**src/rtl/demux_1to2_stream_buf.sv**
```systemverilog
// Buffered 1-to-2 stream demux: sel_in=1 -> ch0, sel_in=0 -> ch1, each channel behind its own FIFO.
// Optional macro DEMUX_STATS_EN adds per-channel saturating delivered-word counters.
`timescale 1ns/1ps
module demux_1to2_stream_buf #(
  parameter int DATA_W = 8,
  parameter int DEPTH  = 4
) (
  input  logic              clk_in,
  input  logic              rst_n_in,
  input  logic [DATA_W-1:0] d_in,
  input  logic              sel_in,
  input  logic              valid_in,
  output logic              ready_out,
  output logic [DATA_W-1:0] y0_data_out,
  output logic              y0_valid_out,
  input  logic              y0_ready_in,
  output logic [DATA_W-1:0] y1_data_out,
  output logic              y1_valid_out,
  input  logic              y1_ready_in
`ifdef DEMUX_STATS_EN
  ,
  input  logic              stats_clr_in,
  output logic [15:0]       y0_cnt_out,
  output logic [15:0]       y1_cnt_out
`endif
);

  localparam int PTR_W = $clog2(DEPTH);
  localparam int CNT_W = PTR_W + 1;

  logic [1:0]             full;
  logic [1:0]             valid;
  logic [1:0]             push;
  logic [1:0]             pop;
  logic [1:0]             chan_sel;
  logic [1:0]             cons_ready;
  logic [1:0][DATA_W-1:0] head;
`ifdef DEMUX_STATS_EN
  logic [1:0][15:0]       stat_cnt;
`endif

  // Gated by reset so the producer sees no room while the block is held in reset.
  assign ready_out  = rst_n_in & (sel_in ? ~full[0] : ~full[1]);
  assign chan_sel   = {~sel_in, sel_in};
  assign cons_ready = {y1_ready_in, y0_ready_in};

  assign y0_data_out  = head[0];
  assign y0_valid_out = valid[0];
  assign y1_data_out  = head[1];
  assign y1_valid_out = valid[1];
`ifdef DEMUX_STATS_EN
  assign y0_cnt_out = stat_cnt[0];
  assign y1_cnt_out = stat_cnt[1];
`endif

  genvar gi;
  generate
    for (gi = 0; gi < 2; gi++) begin : g_ch
      logic [DATA_W-1:0] mem_reg [DEPTH];
      logic [PTR_W-1:0]  wr_ptr_reg;
      logic [PTR_W-1:0]  rd_ptr_reg;
      logic [CNT_W-1:0]  count_reg;

      assign push[gi]  = valid_in & ready_out & chan_sel[gi];
      assign pop[gi]   = valid[gi] & cons_ready[gi];
      assign valid[gi] = (count_reg != '0);
      assign full[gi]  = (count_reg == CNT_W'(DEPTH));
      // Storage is reset so the head reads as zero while reset is held.
      assign head[gi]  = mem_reg[rd_ptr_reg];

      always_ff @(posedge clk_in or negedge rst_n_in) begin
        if (!rst_n_in) begin
          for (int i = 0; i < DEPTH; i++) mem_reg[i] <= '0;
        end else if (push[gi]) begin
          mem_reg[wr_ptr_reg] <= d_in;
        end
      end

      always_ff @(posedge clk_in or negedge rst_n_in) begin
        if (!rst_n_in) begin
          wr_ptr_reg <= '0;
          rd_ptr_reg <= '0;
          count_reg  <= '0;
        end else begin
          if (push[gi]) wr_ptr_reg <= wr_ptr_reg + PTR_W'(1);
          if (pop[gi])  rd_ptr_reg <= rd_ptr_reg + PTR_W'(1);
          case ({push[gi], pop[gi]})
            2'b10:   count_reg <= count_reg + CNT_W'(1);
            2'b01:   count_reg <= count_reg - CNT_W'(1);
            default: count_reg <= count_reg;
          endcase
        end
      end

`ifdef DEMUX_STATS_EN
      logic [15:0] cnt_reg;

      always_ff @(posedge clk_in or negedge rst_n_in) begin
        if (!rst_n_in) begin
          cnt_reg <= '0;
        end else if (stats_clr_in) begin
          cnt_reg <= '0;
        end else if (pop[gi] && cnt_reg != 16'hFFFF) begin
          cnt_reg <= cnt_reg + 16'd1;
        end
      end

      assign stat_cnt[gi] = cnt_reg;
`endif
    end
  endgenerate

endmodule

```
**config.mk**
```make
export PLATFORM = ihp-sg13g2
export DESIGN_NAME = demux_1to2_stream_buf
export DESIGN_NICKNAME = d
export VERILOG_FILES = /design/src/rtl/demux_1to2_stream_buf.sv
export SDC_FILE = /design/constraint.sdc
export NUM_CORES = 1
export LEC_CHECK = 0
export BUFFER_PORTS_ARGS = -buffer_cell sg13g2_buf_1
export CORE_MARGIN = 24
export CORE_UTILIZATION = 45
export CTS_BUF_LIST = sg13g2_buf_8
export DETAILED_ROUTE_END_ITERATION = 10
export PLACE_DENSITY = 0.66
export SYNTH_ARGS = -nofsm -noshare
export SYNTH_HDL_FRONTEND = slang
export SYNTH_SLANG_ARGS = --single-unit
```
**constraint.sdc**
```tcl
create_clock -name clk_in -period 1 [get_ports clk_in]
set_input_delay 0.1 -clock clk_in [delete_from_list [all_inputs] [get_ports clk_in]]
set_output_delay 0.1 -clock clk_in [all_outputs]
set_load 0.1 [all_outputs]
```
# Yosys cells after proc, flatten, opt, wreduce, memory -nomap -nowiden
# Index checks and enable logic that the tools add are counted.
[totals] word_cells=68 latchBits=0 n_memories=0 rom_bits=0 ramBits=0 input_bits=14 out_inout_bits=19 reg_bits=78
[classes] n_lt_le_gt_ge=6 mul=0 shift=0 div=0 n_addsub=8 eq_ne=6 reduce_logical=6 muxes=15 n_bitwise=13
[ops] op="$bwmux 32" n=2
[ops] op="$mux 8" n=6
[ops] op="$bmux 8 s2" n=2
[ops] op="$demux 8 s2" n=2
[ops] op="$ge 3x3->1 const B" n=4
[ops] op="$not 2->3" n=4
[ops] op="$pmux 3 s2" n=2
[ops] op="$add 2x1->2 const B" n=4
[ops] op="$add 3x1->3 const B" n=2
[ops] op="$and 1x1->1" n=6
[ops] op="$eq 3x3->1 const B" n=2
[ops] op="$lt 3x1->1 const B" n=2
[ops] op="$reduce_bool 3->1" n=2
[ops] op="$sub 3x1->3 const B" n=2
[ops] op="$eq 2x1->1 const B" n=2
[ops] op="$eq 2x2->1 const B" n=2
[ops] op="$reduce_bool 2->1" n=2
[ops] op="$not 1->1" n=3
[ops] op="$logic_and 1x1->1" n=2
[ops] op="$mux 1" n=1

# Depth between registers and ports, before layout
# Gate-level depths: netlist of the first run.
[logic_depth] depth_word=8 depth_mapped=5 ltp_nobuf=4

# Worst setup path before layout of the first run
# No wires, ideal clock.
[synth_timing] path_kind="register to register" start="reg g_ch[1].count_reg[2]" end="reg g_ch[1].count_reg[0]" path_stages_with_launch=5 required_ps=875 t_arrival_ps=994 period_less_slack_ps=1119 setup_time_ps=125 slack_ps=-119 path_buffers=0 path_cell_list="dfrbpq_1 -> or3_1 -> nand2_1 -> mux2_1 -> xnor2_1"
[synth_between] elab_cells_between_ends=12 classes_between="eq/ne (3); mux (2); bitwise (5); reduce/logical (2)"
[synth_rtl] item="start, declared" line_no="62" text="logic [CNT_W-1:0] count_reg;"
[synth_rtl] item="start signal, assigned" line_no="88" text="2'b10: count_reg <= count_reg + CNT_W'(1);"
[synth_rtl] item="start signal, assigned" line_no="89" text="2'b01: count_reg <= count_reg - CNT_W'(1);"
[synth_rtl] item="start signal, assigned" line_no="90" text="default: count_reg <= count_reg;"
[synth_rtl] item="$reduce_bool 3->1 *" line_no="66" text="assign valid[gi] = (count_reg != '0);"
[synth_rtl] item="via y1_valid_out" line_no="18" text="output logic y1_valid_out,"
[synth_rtl] item="$and 1x1->1 *" line_no="65" text="assign pop[gi] = valid[gi] & cons_ready[gi];"
[synth_rtl] item="$eq 2x1->1 or $eq 2x2->1 (tied branches)" line_no="87" text="case ({push[gi], pop[gi]})"
[synth_rtl] item="$pmux 3 s2 or $reduce_bool 2->1 (tied branches)"
# Mark *: on every way through the listed nets, which the timed path passes. The rest lies on a longest branch.
# A chain may end at the register's enable or synchronous reset.

# Final worst setup path of the first run
[layout_timing] start="reg g_ch[0].rd_ptr_reg[0]" end="out y0_data_out[5]"
[layout_between] elab_chain_cells=4
[layout_lines] item="start, declared" line_no="61" text="logic [PTR_W-1:0] rd_ptr_reg;"
[layout_lines] item="start signal, assigned" line_no="86" text="if (pop[gi]) rd_ptr_reg <= rd_ptr_reg + PTR_W'(1);"
[layout_lines] item="$not 2->3 (implied by the code)" line_no="69" text="assign head[gi] = mem_reg[rd_ptr_reg];"
[layout_lines] item="$bmux 8 s2" line_no="69"
[layout_lines] item="$mux 8 (implied by the code) (2 in a row)" line_no="69"
[layout_lines] item="end, declared" line_no="14" text="output logic [DATA_W-1:0] y0_data_out,"
# Every way passes these cells. The select of a mux whose other input is x is not followed.

==> results of run 1 <==
where the power goes:
part | switching (uW) | internal (uW)
registers | 570 | 6250
logic | 3430 | 3100
clock network | 783 | 1240
through the flow:
stage	instance area [um2]	util (%)	cells	power [uW]
floorplan	6410	-	235	11000
global placement	7250	53.7	299	13100
detailed placement	7250	53.7	299	13100
CTS	7730	57.3	318	15400
global route	7790	57.7	319	16000
finish	7790	57.7	319	15400
cell usage after synthesis (all sizes together), types with 4 or more instances:
cell type | instances | area (um2)
a21oi | 9 | 92.5
xnor2 | 8 | 116
dfrbpq | 78 | 3820
nand3b | 4 | 50.8
nand2 | 4 | 29.0
nor2 | 4 | 29.0
nor3 | 6 | 68.9
mux4 | 16 | 610
buf | 10 | 83.5
inv | 4 | 21.8
mux2 | 66 | 1200
nand3 | 8 | 72.6
routing by layer:
| layer | track usage (%) | vias up | wire length, um |
|---|---|---|---|
| Metal1 | - | 1118 | - |
| Metal4 | 0 | 0 | 130 |
| Metal3 | 9.08 | 20 | 4980 |
| Metal2 | 11.6 | 959 | 5010 |
| Metal5 | 0 | - | 0 |
layout make-up:
class / instances / share of cell area (%)
inverter: 4 / 0.280
clock inverter: 2 / 0.140
sequential: 78 / 49.1
multi-input combinational: 143 / 31.9
clock buffer: 17 / 5.15
timing repair buffer: 75 / 13.4
logic make-up (layout without fill, tap and decap cells):
family          count (synthesis)  in the layout
flops                          78             78
compound gates                 14             14
xor+xnor                        8              8
mux                            82             82
simple gates                   39             39
buf+inv                        14             98
worst max-delay path, cell delays in order, from the launching register on:
cell and delay [ns]:
dfrbpq_2 0.24, buf_8 0.11, mux4_1 0.24, buf_8 0.12
path summary, 6_finish.rpt:
check / startpoint / endpoint / slack, ns / depth (start not counted)
worst max-delay path: g_ch[0].rd_ptr_reg[0] / y0_data_out[5] / -0.03 / 3
worst min-delay path: y0_ready_in / g_ch[0].rd_ptr_reg[0] / 0.17 / 3
worst max register to register: g_ch[0].count_reg[0] / g_ch[0].mem_reg[16] / 0.10 / 5
worst min register to register: g_ch[1].rd_ptr_reg[1] / g_ch[1].rd_ptr_reg[1] / 0.31 / 1
max in group asynchronous: rst_n_in / g_ch[0].mem_reg[2] / 0.24 / 4
min in group asynchronous: rst_n_in / g_ch[0].count_reg[1] / 0.25 / 2
timing repair:
| action | CTS | global route |
|---|---|---|
| setup buffers | 0 | 1 |
| setup endpoints to repair | 15 | 54 |
| resized for setup | 9 | 10 |
| gates cloned | 0 | 0 |
==> impl_results.md, run 1 <==
* Multiplexer fraction of the synthesized cell area at 28.2%
* XOR/XNOR Fraction of Synth Area at 1.81%
* Area of the core at 13500 um2
* Pins over their fanout limit at 1
* Worst-Skew Late Latency at 0.22 ns
* Share of the synthesized area in compound gates (AO/OA/AOI/OAI) at 2.35%
* Period utilization at 103%
* Most frequent standard cell in the layout excluding fill and tap cells: dfrbpq_1
* Shortest period the worst path allows at 1.03 ns
* Setup skew after layout at 0.00269 ns
* Crit Path Category: reg2out
* Simple-gate share of the synthesized area at 6.29%
* Multi-input logic area at 2490 um2
* Routed vias/inst at 6.57
* Headroom to the max-slew limit at 90.6%
* Number of flip-flops under the largest register name at 64
* Unrepaired setup endpoints after global routing: yes
* Number of pins exceeding their max-slew limit in the final report at 0
* Least setup slack across all paths after layout at -0.0346 ns
* Iter 0 DRT Violations at 81
* Hold Violations, Final at 0
* Worst Path Max Fanout at 4
* Synth Register Bits at 78
* Vertical extent of the die at 167 um
* Clk pin slew, worst setup/hold paths at 0.03 ns
* Pin count of the biggest net entering global routing at 17
* Library cell used as clock root buffer: buf_8
* Global Route Usage Sum at 5.11%
* CP startpoint kind: flop
* Share of layout cells above drive strength 1 at 20.4%
* DR WL/cell at 31.7 um
* Width of the die at 167 um
* Remaining design rule violation count at 0
* Number of global-route vias before repair at 2421
* Path category of the worst min-delay check: in2reg
* Antenna Nets Post-Route at 0
* Peak clock frequency supported by timing at 0.967 GHz
* Arrival time worst endpoint at 0.93 ns
* Top flip-flop cell by instance count after synthesis: dfrbpq_1
* Count of final setup violators at 15
* Outcome: finished with violations
* H-tree depth reported by CTS at 4
* Register area at 3820 um2
* Top Ports at 33
* 1st-pass router iterations at 5
* Count of fill cells added during filler insertion at 652
* Final Routed Wirelength at 10100 um
* Sequential share of the synthesized area at 59.7%
* Worst VDD drop at 17.7 mV
* Transition time of the tightest slew-check pin at 0.236 ns
* Overflow left after global routing at 0
* Required time of the worst setup path at 0.90 ns
* Final weighted congestion of routability-driven global placement at 0.486
* Well tap count at 0
* Maximum clock path buffer count at 2
* Violations in the final reports: fanout limit, setup timing
* Leakage power figure at 0.426 uW
* Sink count of the clock tree at 78
* Pwr dens at 1970 nW/um2
* Number of nets in the layout at 333
* Row count at 30
* Initial cell density of the core at 47.4%
* Netlist cell types at 25
* Setup crit end kind: primary output
* Net count of the mapped netlist at 249
* Commonest cells after routing, fill and taps aside: dfrbpq_1 (76), mux2_1 (66), buf_8 (42)
* IO Port Bufs at 32
* Clock tree from TritonCTS: done
* Warnings from Yosys at 1
* Total half-perimeter wirelength after legalization and detailed placement at 7320 um
* Wire length of the first global-routing pass at 16000 um
* Worst slack after detailed placement at -0.0377 ns
* Number of CTS-inserted buffers at 17
* Hold slack at 0.173 ns
* Synth-to-layout area growth at 21.6%
* Count of hold-fix buffers inserted at cts at 0
* Cells after synthesis at 235
* Post-synthesis instance area at 6400 um2
* Die Area at 28000 um2
* Synthesized area divided by synthesized cell count at 27.2 um2
* Antenna diode count at 0
* Max-capacitance violation count at 0
* Post-Route Setup TNS at -0.251 ns
* Via total after detailed routing at 2097
* Initial antenna violation count at 0
* Dominant combinational cell family by area after synthesis: multiplexers
Power figures use the tool's default switching activity.
==> inputs of run 2 (changes only) <==
--- a/config.mk
+++ b/config.mk
@@ -11,6 +11,7 @@
 export CTS_BUF_LIST = sg13g2_buf_8
 export DETAILED_ROUTE_END_ITERATION = 10
 export PLACE_DENSITY = 0.66
+export REMOVE_ABC_BUFFERS = 1
 export SYNTH_ARGS = -nofsm -noshare
 export SYNTH_HDL_FRONTEND = slang
 export SYNTH_SLANG_ARGS = --single-unit
==> constraint.sdc (replaced) <==
create_clock -name clk_in -period 1 [get_ports clk_in]
set_input_delay 0.2 -clock clk_in [delete_from_list [all_inputs] [get_ports clk_in]]
set_output_delay 0.2 -clock clk_in [all_outputs]
set_load 0.1 [all_outputs]
==> run 2 against run 1 <==
The run still ends with fanout limit, setup timing unresolved. First-iteration DRC count grew 26%. Sequential power is essentially flat. Flip-flop and latch count is the same. Final cell count rose by 5.6%. Largest power group unchanged. Highest routed layer unchanged.
==> impl_results.md, run 2 (same netlist as run 1, synthesis figures left out) <==
* Outcome: finished with violations
* Violations in the final reports: fanout limit, setup timing
* Headroom to the max-slew limit at 91.0% (+0.38 points)
* Hold-critical path endpoint: g_ch[1].mem_reg[21]
* Period utilization at 112% (+8.2 points)
* Cell type of the slowest stage on the worst timing path: mux4_1
* Global Route Usage Sum at 5.22% (+0.11 points)
* Initial antenna violation count at 0 (unchanged)
* Max-capacitance violation count at 0 (unchanged)
* Peak clock frequency supported by timing at 0.895 GHz (-7.4%)
* Sink count of the clock tree at 78 (unchanged)
* CP startpoint kind: flop
* Worst Hold Depth at 2 (-1)
* Pwr dens at 1950 nW/um2 (-1.1%)
* Maximum clock path buffer count at 2 (unchanged)
* Routed vias/inst at 6.58 (about the same)
* Worst Path Max Fanout at 7 (+3)
* Transition time of the tightest slew-check pin at 0.227 ns (-0.00950 ns)
* Path category of the worst min-delay check: in2reg
* Count of hold-fix buffers inserted at cts at 0 (unchanged)
* Pin count of the biggest net entering global routing at 17 (unchanged)
* H-tree depth reported by CTS at 4 (unchanged)
* Worst-Skew Late Latency at 0.22 ns (about the same)
* Number of flip-flops under the largest register name at 64 (unchanged)
* Setup crit end kind: primary output
* Via total after detailed routing at 2217 (+5.7%)
* Number of pins exceeding their max-slew limit in the final report at 0 (unchanged)
* Wire length of the first global-routing pass at 16500 um (+2.8%)
* Filler-free cell count of the finished design at 337 (+5.6%)
* Worst slack after detailed placement at -0.175 ns (-0.137 ns)
* Number of global-route vias before repair at 2488 (+2.8%)
* Clock tree from TritonCTS: done
* Number of CTS-inserted buffers at 17 (unchanged)
* Antenna diode count at 0 (unchanged)
* Least setup slack across all paths after layout at -0.117 ns (-0.0822 ns)
* Row count at 30 (unchanged)
* Minimum setup slack among reg-to-reg paths at 0 ns (-0.10 ns)
* Cell breakdown of the critical path: buf_8 > mux4_1 > buf_8
* Post-Route Setup TNS at -1.53 ns (-1.27 ns)
* IO Port Bufs at 32 (unchanged)
* Width of the die at 167 um (unchanged)
* Well tap count at 0 (unchanged)
* Post-route total power at 15500 uW (+1.0%)
* Die Area at 28000 um2 (unchanged)
* Count of final setup violators at 18 (+3)
* Crit Path Category: reg2out
* Share of layout cells above drive strength 1 at 22.6% (+2.2 points)
* Required time of the worst setup path at 0.80 ns (-0.10 ns)
* Hold Path Origin: d_in[5]
* Cell repeated most along the worst path: buf_8
* Top Ports at 33 (unchanged)
* Unrepaired setup endpoints after global routing: yes
* R2R depth at 6 (+1)
* 1st-pass router iterations at 4 (-1)
* Area of the core at 13500 um2 (unchanged)
* Commonest cells after routing, fill and taps aside: dfrbpq_1 (71), mux2_1 (66), buf_1 (49)
* Overflow left after global routing at 0 (unchanged)
* Synth-to-layout area growth at 24.3%
* Worst reg2reg endpoint: g_ch[0].mem_reg[24]
* Count of fill cells added during filler insertion at 636 (-2.5%)
* Library cell used as clock root buffer: buf_8
* Vertical extent of the die at 167 um (unchanged)
* Remaining design rule violation count at 0 (unchanged)
* Leakage power figure at 0.421 uW (-1.3%)
* Clk pin slew, worst setup/hold paths at 0.03 ns (about the same)
* Cell Count Post-Placement at 305 (+2.0%)
* Initial cell density of the core at 47.4% (unchanged)
* Iter 0 DRT Violations at 102 (+26%)
* Hold Violations, Final at 0 (unchanged)
* DR WL/cell at 30.4 um (-4.3%)
* Total half-perimeter wirelength after legalization and detailed placement at 7620 um (+4.0%)
* Setup skew after layout at 0.00218 ns (-0.000512 ns)
* Final weighted congestion of routability-driven global placement at 0.495 (+1.9%)
* Most frequent standard cell in the layout excluding fill and tap cells: dfrbpq_1
* Arrival time worst endpoint at 0.92 ns (about the same)
* Worst VDD drop at 16.8 mV (-5.1%)
* Final Routed Wirelength at 10200 um (+1.1%)
* Worst reg2reg startpoint: g_ch[0].count_reg[1]
* Antenna Nets Post-Route at 0 (unchanged)
* Pins over their fanout limit at 1 (unchanged)
* Critical Path Max Stage Delay at 0.27 ns (+0.03 ns)
* Shortest period the worst path allows at 1.12 ns (+0.0822 ns)
* Number of nets in the layout at 351 (+5.4%)
==> run 2: how the worst max path moves through the flow <==
stage / from / endpoint / slack, ns
after global placement: rst_n_in / g_ch[1].mem_reg[5] / -0.15
final: g_ch[0].rd_ptr_reg[0] / y0_data_out[5] / -0.12
after global routing: g_ch[0].rd_ptr_reg[0] / y0_data_out[5] / -0.17
after floorplan: sel_in / g_ch[1].mem_reg[16] / -0.19
after detailed placement: rst_n_in / g_ch[1].mem_reg[13] / -0.17
after CTS: g_ch[0].rd_ptr_reg[0] / y0_data_out[5] / -0.14
==> run 2: metal layers <==
layer	global-route usage, %	vias up	routed length (um)
Metal1	-	1167	-
Metal2	12.0	1039	5250
Metal3	9.13	11	4930
Metal4	0	0	53
Metal5	0	-	0
==> run 2: what timing repair did <==
action                     CTS  global route
pin swaps                    5            11
setup endpoints to repair   19            82
setup buffers                5             9
resized for setup           13             9
==> run 2: cell type report <==
cell class	count	area, um2	area share (%)
flip-flops and latches	78	3830	48.2
multi-input cells	143	2490	31.3
repair buffers	93	1200	15.1
clock buffers	17	401	5.04
inverters	4	21.8	0.274
clock inverters	2	10.9	0.137
==> run 2: through the flow <==
step	util [%]	hold slack [ns]	instance area, um2
floorplan	-	0.297	6320
global placement	54.5	0.299	7360
detailed placement	54.5	0.298	7360
CTS	58.1	0.263	7840
global route	59.0	0.276	7960
finish	59.0	0.274	7960
==> run 2: critical path, delay by kind of cell (launching register included) <==
kind,cells,cell delay (ns)
buffers and inverters,2,0.23
DFF,1,0.20
muxes,1,0.27
==> run 2: power by group <==
group | internal (uW) | switching, uW | total [uW]
combinational | 3180 | 3510 | 6690
sequential | 6270 | 571 | 6840
clock | 1240 | 770 | 2010
==> inputs of run 3 (changes only) <==
--- a/config.mk
+++ b/config.mk
@@ -10,6 +10,7 @@
 export CORE_UTILIZATION = 45
 export CTS_BUF_LIST = sg13g2_buf_8
 export DETAILED_ROUTE_END_ITERATION = 10
+export MAX_ROUTING_LAYER = Metal4
 export PLACE_DENSITY = 0.66
 export REMOVE_ABC_BUFFERS = 1
 export SYNTH_ARGS = -nofsm -noshare
==> run 3 against run 2 <==
The flow still finishes with violations (fanout limit, setup timing). Sequential power hardly changed. Largest power group unchanged. Highest routed layer unchanged. Non-clock buffer count is 1 lower. First-iteration DRC count is 23% lower.
==> impl_results.md, run 3 (same netlist as run 1, synthesis figures left out) <==
* Clk pin slew, worst setup/hold paths at 0.03 ns (about the same)
* Count of hold-fix buffers inserted at cts at 0 (unchanged)
* Peak clock frequency supported by timing at 0.890 GHz (-0.58%)
* Pins over their fanout limit at 1 (unchanged)
* Setup skew after layout at 0.00245 ns (+0.000271 ns)
* 1st-pass router iterations at 4 (unchanged)
* Most frequent standard cell in the layout excluding fill and tap cells: dfrbpq_1
* Sink count of the clock tree at 78 (unchanged)
* Setup crit end kind: primary output
* Max-capacitance violation count at 0 (unchanged)
* Minimum setup slack among reg-to-reg paths at 0 ns (unchanged)
* Arrival time worst endpoint at 0.92 ns (about the same)
* Setup crit start: g_ch[1].rd_ptr_reg[0]
* Library cell used as clock root buffer: buf_8
* IO Port Bufs at 32 (unchanged)
* Worst Path Max Fanout at 7 (unchanged)
* Routed vias/inst at 6.63 (+0.70%)
* CP startpoint kind: flop
* Required time of the worst setup path at 0.80 ns (about the same)
* Well tap count at 0 (unchanged)
* Cell repeated most along the worst path: buf_8
* Count of fill cells added during filler insertion at 638 (+0.31%)
* Wire length of the first global-routing pass at 16500 um (unchanged)
* Path category of the worst min-delay check: in2reg
* Global Route Usage Sum at 7.23% (+2.0 points)
* Leakage power figure at 0.420 uW (about the same)
* Critical Path Max Stage Delay at 0.27 ns (about the same)
* Detail Route Metal3 WL at 4890 um (-0.75%)
* H-tree depth reported by CTS at 4 (unchanged)
* Wire length on Metal2 at 5280 um (+0.59%)
* Antenna diode count at 0 (unchanged)
* Unrepaired setup endpoints after global routing: yes
* Worst VDD drop at 16.8 mV (+0.15%)
* Outcome: finished with violations
* Detailed-routed wire length on Metal4 at 67 um (+26%)
* Pin count of the biggest net entering global routing at 17 (unchanged)
* Worst-Skew Late Latency at 0.23 ns (about the same)
* Least setup slack across all paths after layout at -0.123 ns (-0.00649 ns)
* Transition time of the tightest slew-check pin at 0.228 ns (+0.00172 ns)
* R2R depth at 6 (unchanged)
* Final Routed Wirelength at 10200 um (about the same)
* Die Area at 28000 um2 (unchanged)
* Violations in the final reports: fanout limit, setup timing
* Hold slack at 0.272 ns (-0.00147 ns)
* Synth-to-layout area growth at 24.2% (about the same)
* Highest routing layer actually used: Metal4
* Timing endpoint of the critical path: y1_data_out[7]
* Worst reg2reg startpoint: g_ch[0].count_reg[1]
* Overflow left after global routing at 0 (unchanged)
* Width of the die at 167 um (unchanged)
* Number of CTS-inserted buffers at 17 (unchanged)
* Commonest cells after routing, fill and taps aside: dfrbpq_1 (71), mux2_1 (66), buf_1 (47)
* DR WL/cell at 30.5 um (+0.37%)
* Final weighted congestion of routability-driven global placement at 0.611 (+23%)
* Number of nets in the layout at 350 (-0.28%)
* Hold Violations, Final at 0 (unchanged)
* Antenna Nets Post-Route at 0 (unchanged)
* Initial antenna violation count at 0 (unchanged)
* Hold Path Origin: y0_ready_in
* Clock tree from TritonCTS: done
* Cell type of the slowest stage on the worst timing path: mux4_1
* Pwr dens at 1950 nW/um2 (about the same)
* Via total after detailed routing at 2226 (+0.41%)
* Top Ports at 33 (unchanged)
* Number of pins exceeding their max-slew limit in the final report at 0 (unchanged)
* Cell breakdown of the critical path: buf_8 > mux4_1 > buf_8
* Worst Hold Depth at 3 (+1)
* Headroom to the max-slew limit at 90.9% (about the same)
* Count of final setup violators at 17 (-1)
* Vertical extent of the die at 167 um (unchanged)
* Area of the core at 13500 um2 (unchanged)
* Iter 0 DRT Violations at 79 (-23%)
* Maximum clock path buffer count at 2 (unchanged)
* Post-Route Setup TNS at -1.55 ns (-0.0241 ns)
* Initial cell density of the core at 47.4% (unchanged)
* Remaining design rule violation count at 0 (unchanged)
* Total half-perimeter wirelength after legalization and detailed placement at 7620 um (unchanged)
* Period utilization at 112% (+0.65 points)
* Crit Path Category: reg2out
* Row count at 30 (unchanged)
* Share of layout cells above drive strength 1 at 22.9% (+0.36 points)
* Shortest period the worst path allows at 1.12 ns (+0.00649 ns)
* Number of global-route vias before repair at 2508 (+0.80%)
* Number of flip-flops under the largest register name at 64 (unchanged)
* Worst reg2reg endpoint: g_ch[0].mem_reg[24]
==> run 3: power by group <==
group          internal, uW  switching [uW]
Combinational          3180            3510
Sequential             6270             568
Clock                  1240             774
==> run 3: metrics by stage <==
step | std cells | utilization, % | cell area [um2] | power, uW | worst slack, ns
2_1_floorplan | 225 | - | 6320 | 11000 | -0.186
3_3_place_gp | 305 | 54.5 | 7360 | 13300 | -0.151
6_report | 336 | 58.9 | 7950 | 15500 | -0.123
3_5_place_dp | 305 | 54.5 | 7360 | 13400 | -0.175
4_1_cts | 328 | 58.1 | 7840 | 15500 | -0.141
5_1_grt | 336 | 58.9 | 7950 | 16100 | -0.171
==> run 3: worst max-delay path, delay by kind of cell, from the launching register on <==
kind | cells | cell delay [ns]
mux | 1 | 0.27
buf+inv | 2 | 0.23
flops | 1 | 0.19
==> run 3: area by class of cell <==
cell class / count / area (um2) / area share (%)
Timing Repair Buffer: 92 / 1200 / 15.1
Clock inverter: 2 / 10.9 / 0.137
Sequential cell: 78 / 3830 / 48.2
Multi-Input combinational cell: 143 / 2490 / 31.3
Clock buffer: 17 / 401 / 5.04
Inverter: 4 / 21.8 / 0.274
==> run 3: worst min path at each step <==
stage / slack, ns / endpoint
floorplan: 0.30 / g_ch[0].count_reg[0]
finish: 0.27 / g_ch[0].rd_ptr_reg[1]
global route: 0.28 / g_ch[0].mem_reg[23]
CTS: 0.26 / g_ch[0].rd_ptr_reg[1]
global placement: 0.30 / g_ch[1].rd_ptr_reg[1]
detailed placement: 0.30 / g_ch[1].rd_ptr_reg[1]
==> run 3: repair_timing <==
item	4_1_cts	5_1_grt
setup endpoints to repair	19	82
setup buffers	5	8
gates resized for setup	13	9
pin swaps	5	9
==> run 3: per-layer routing <==
| metal | GRT usage [%] | vias to the layer above |
|---|---|---|
| Metal1 | - | 1165 |
| Metal4 | 0 | 0 |
| Metal3 | 9.03 | 18 |
| Metal2 | 12.2 | 1043 |
| Metal5 | - | - |
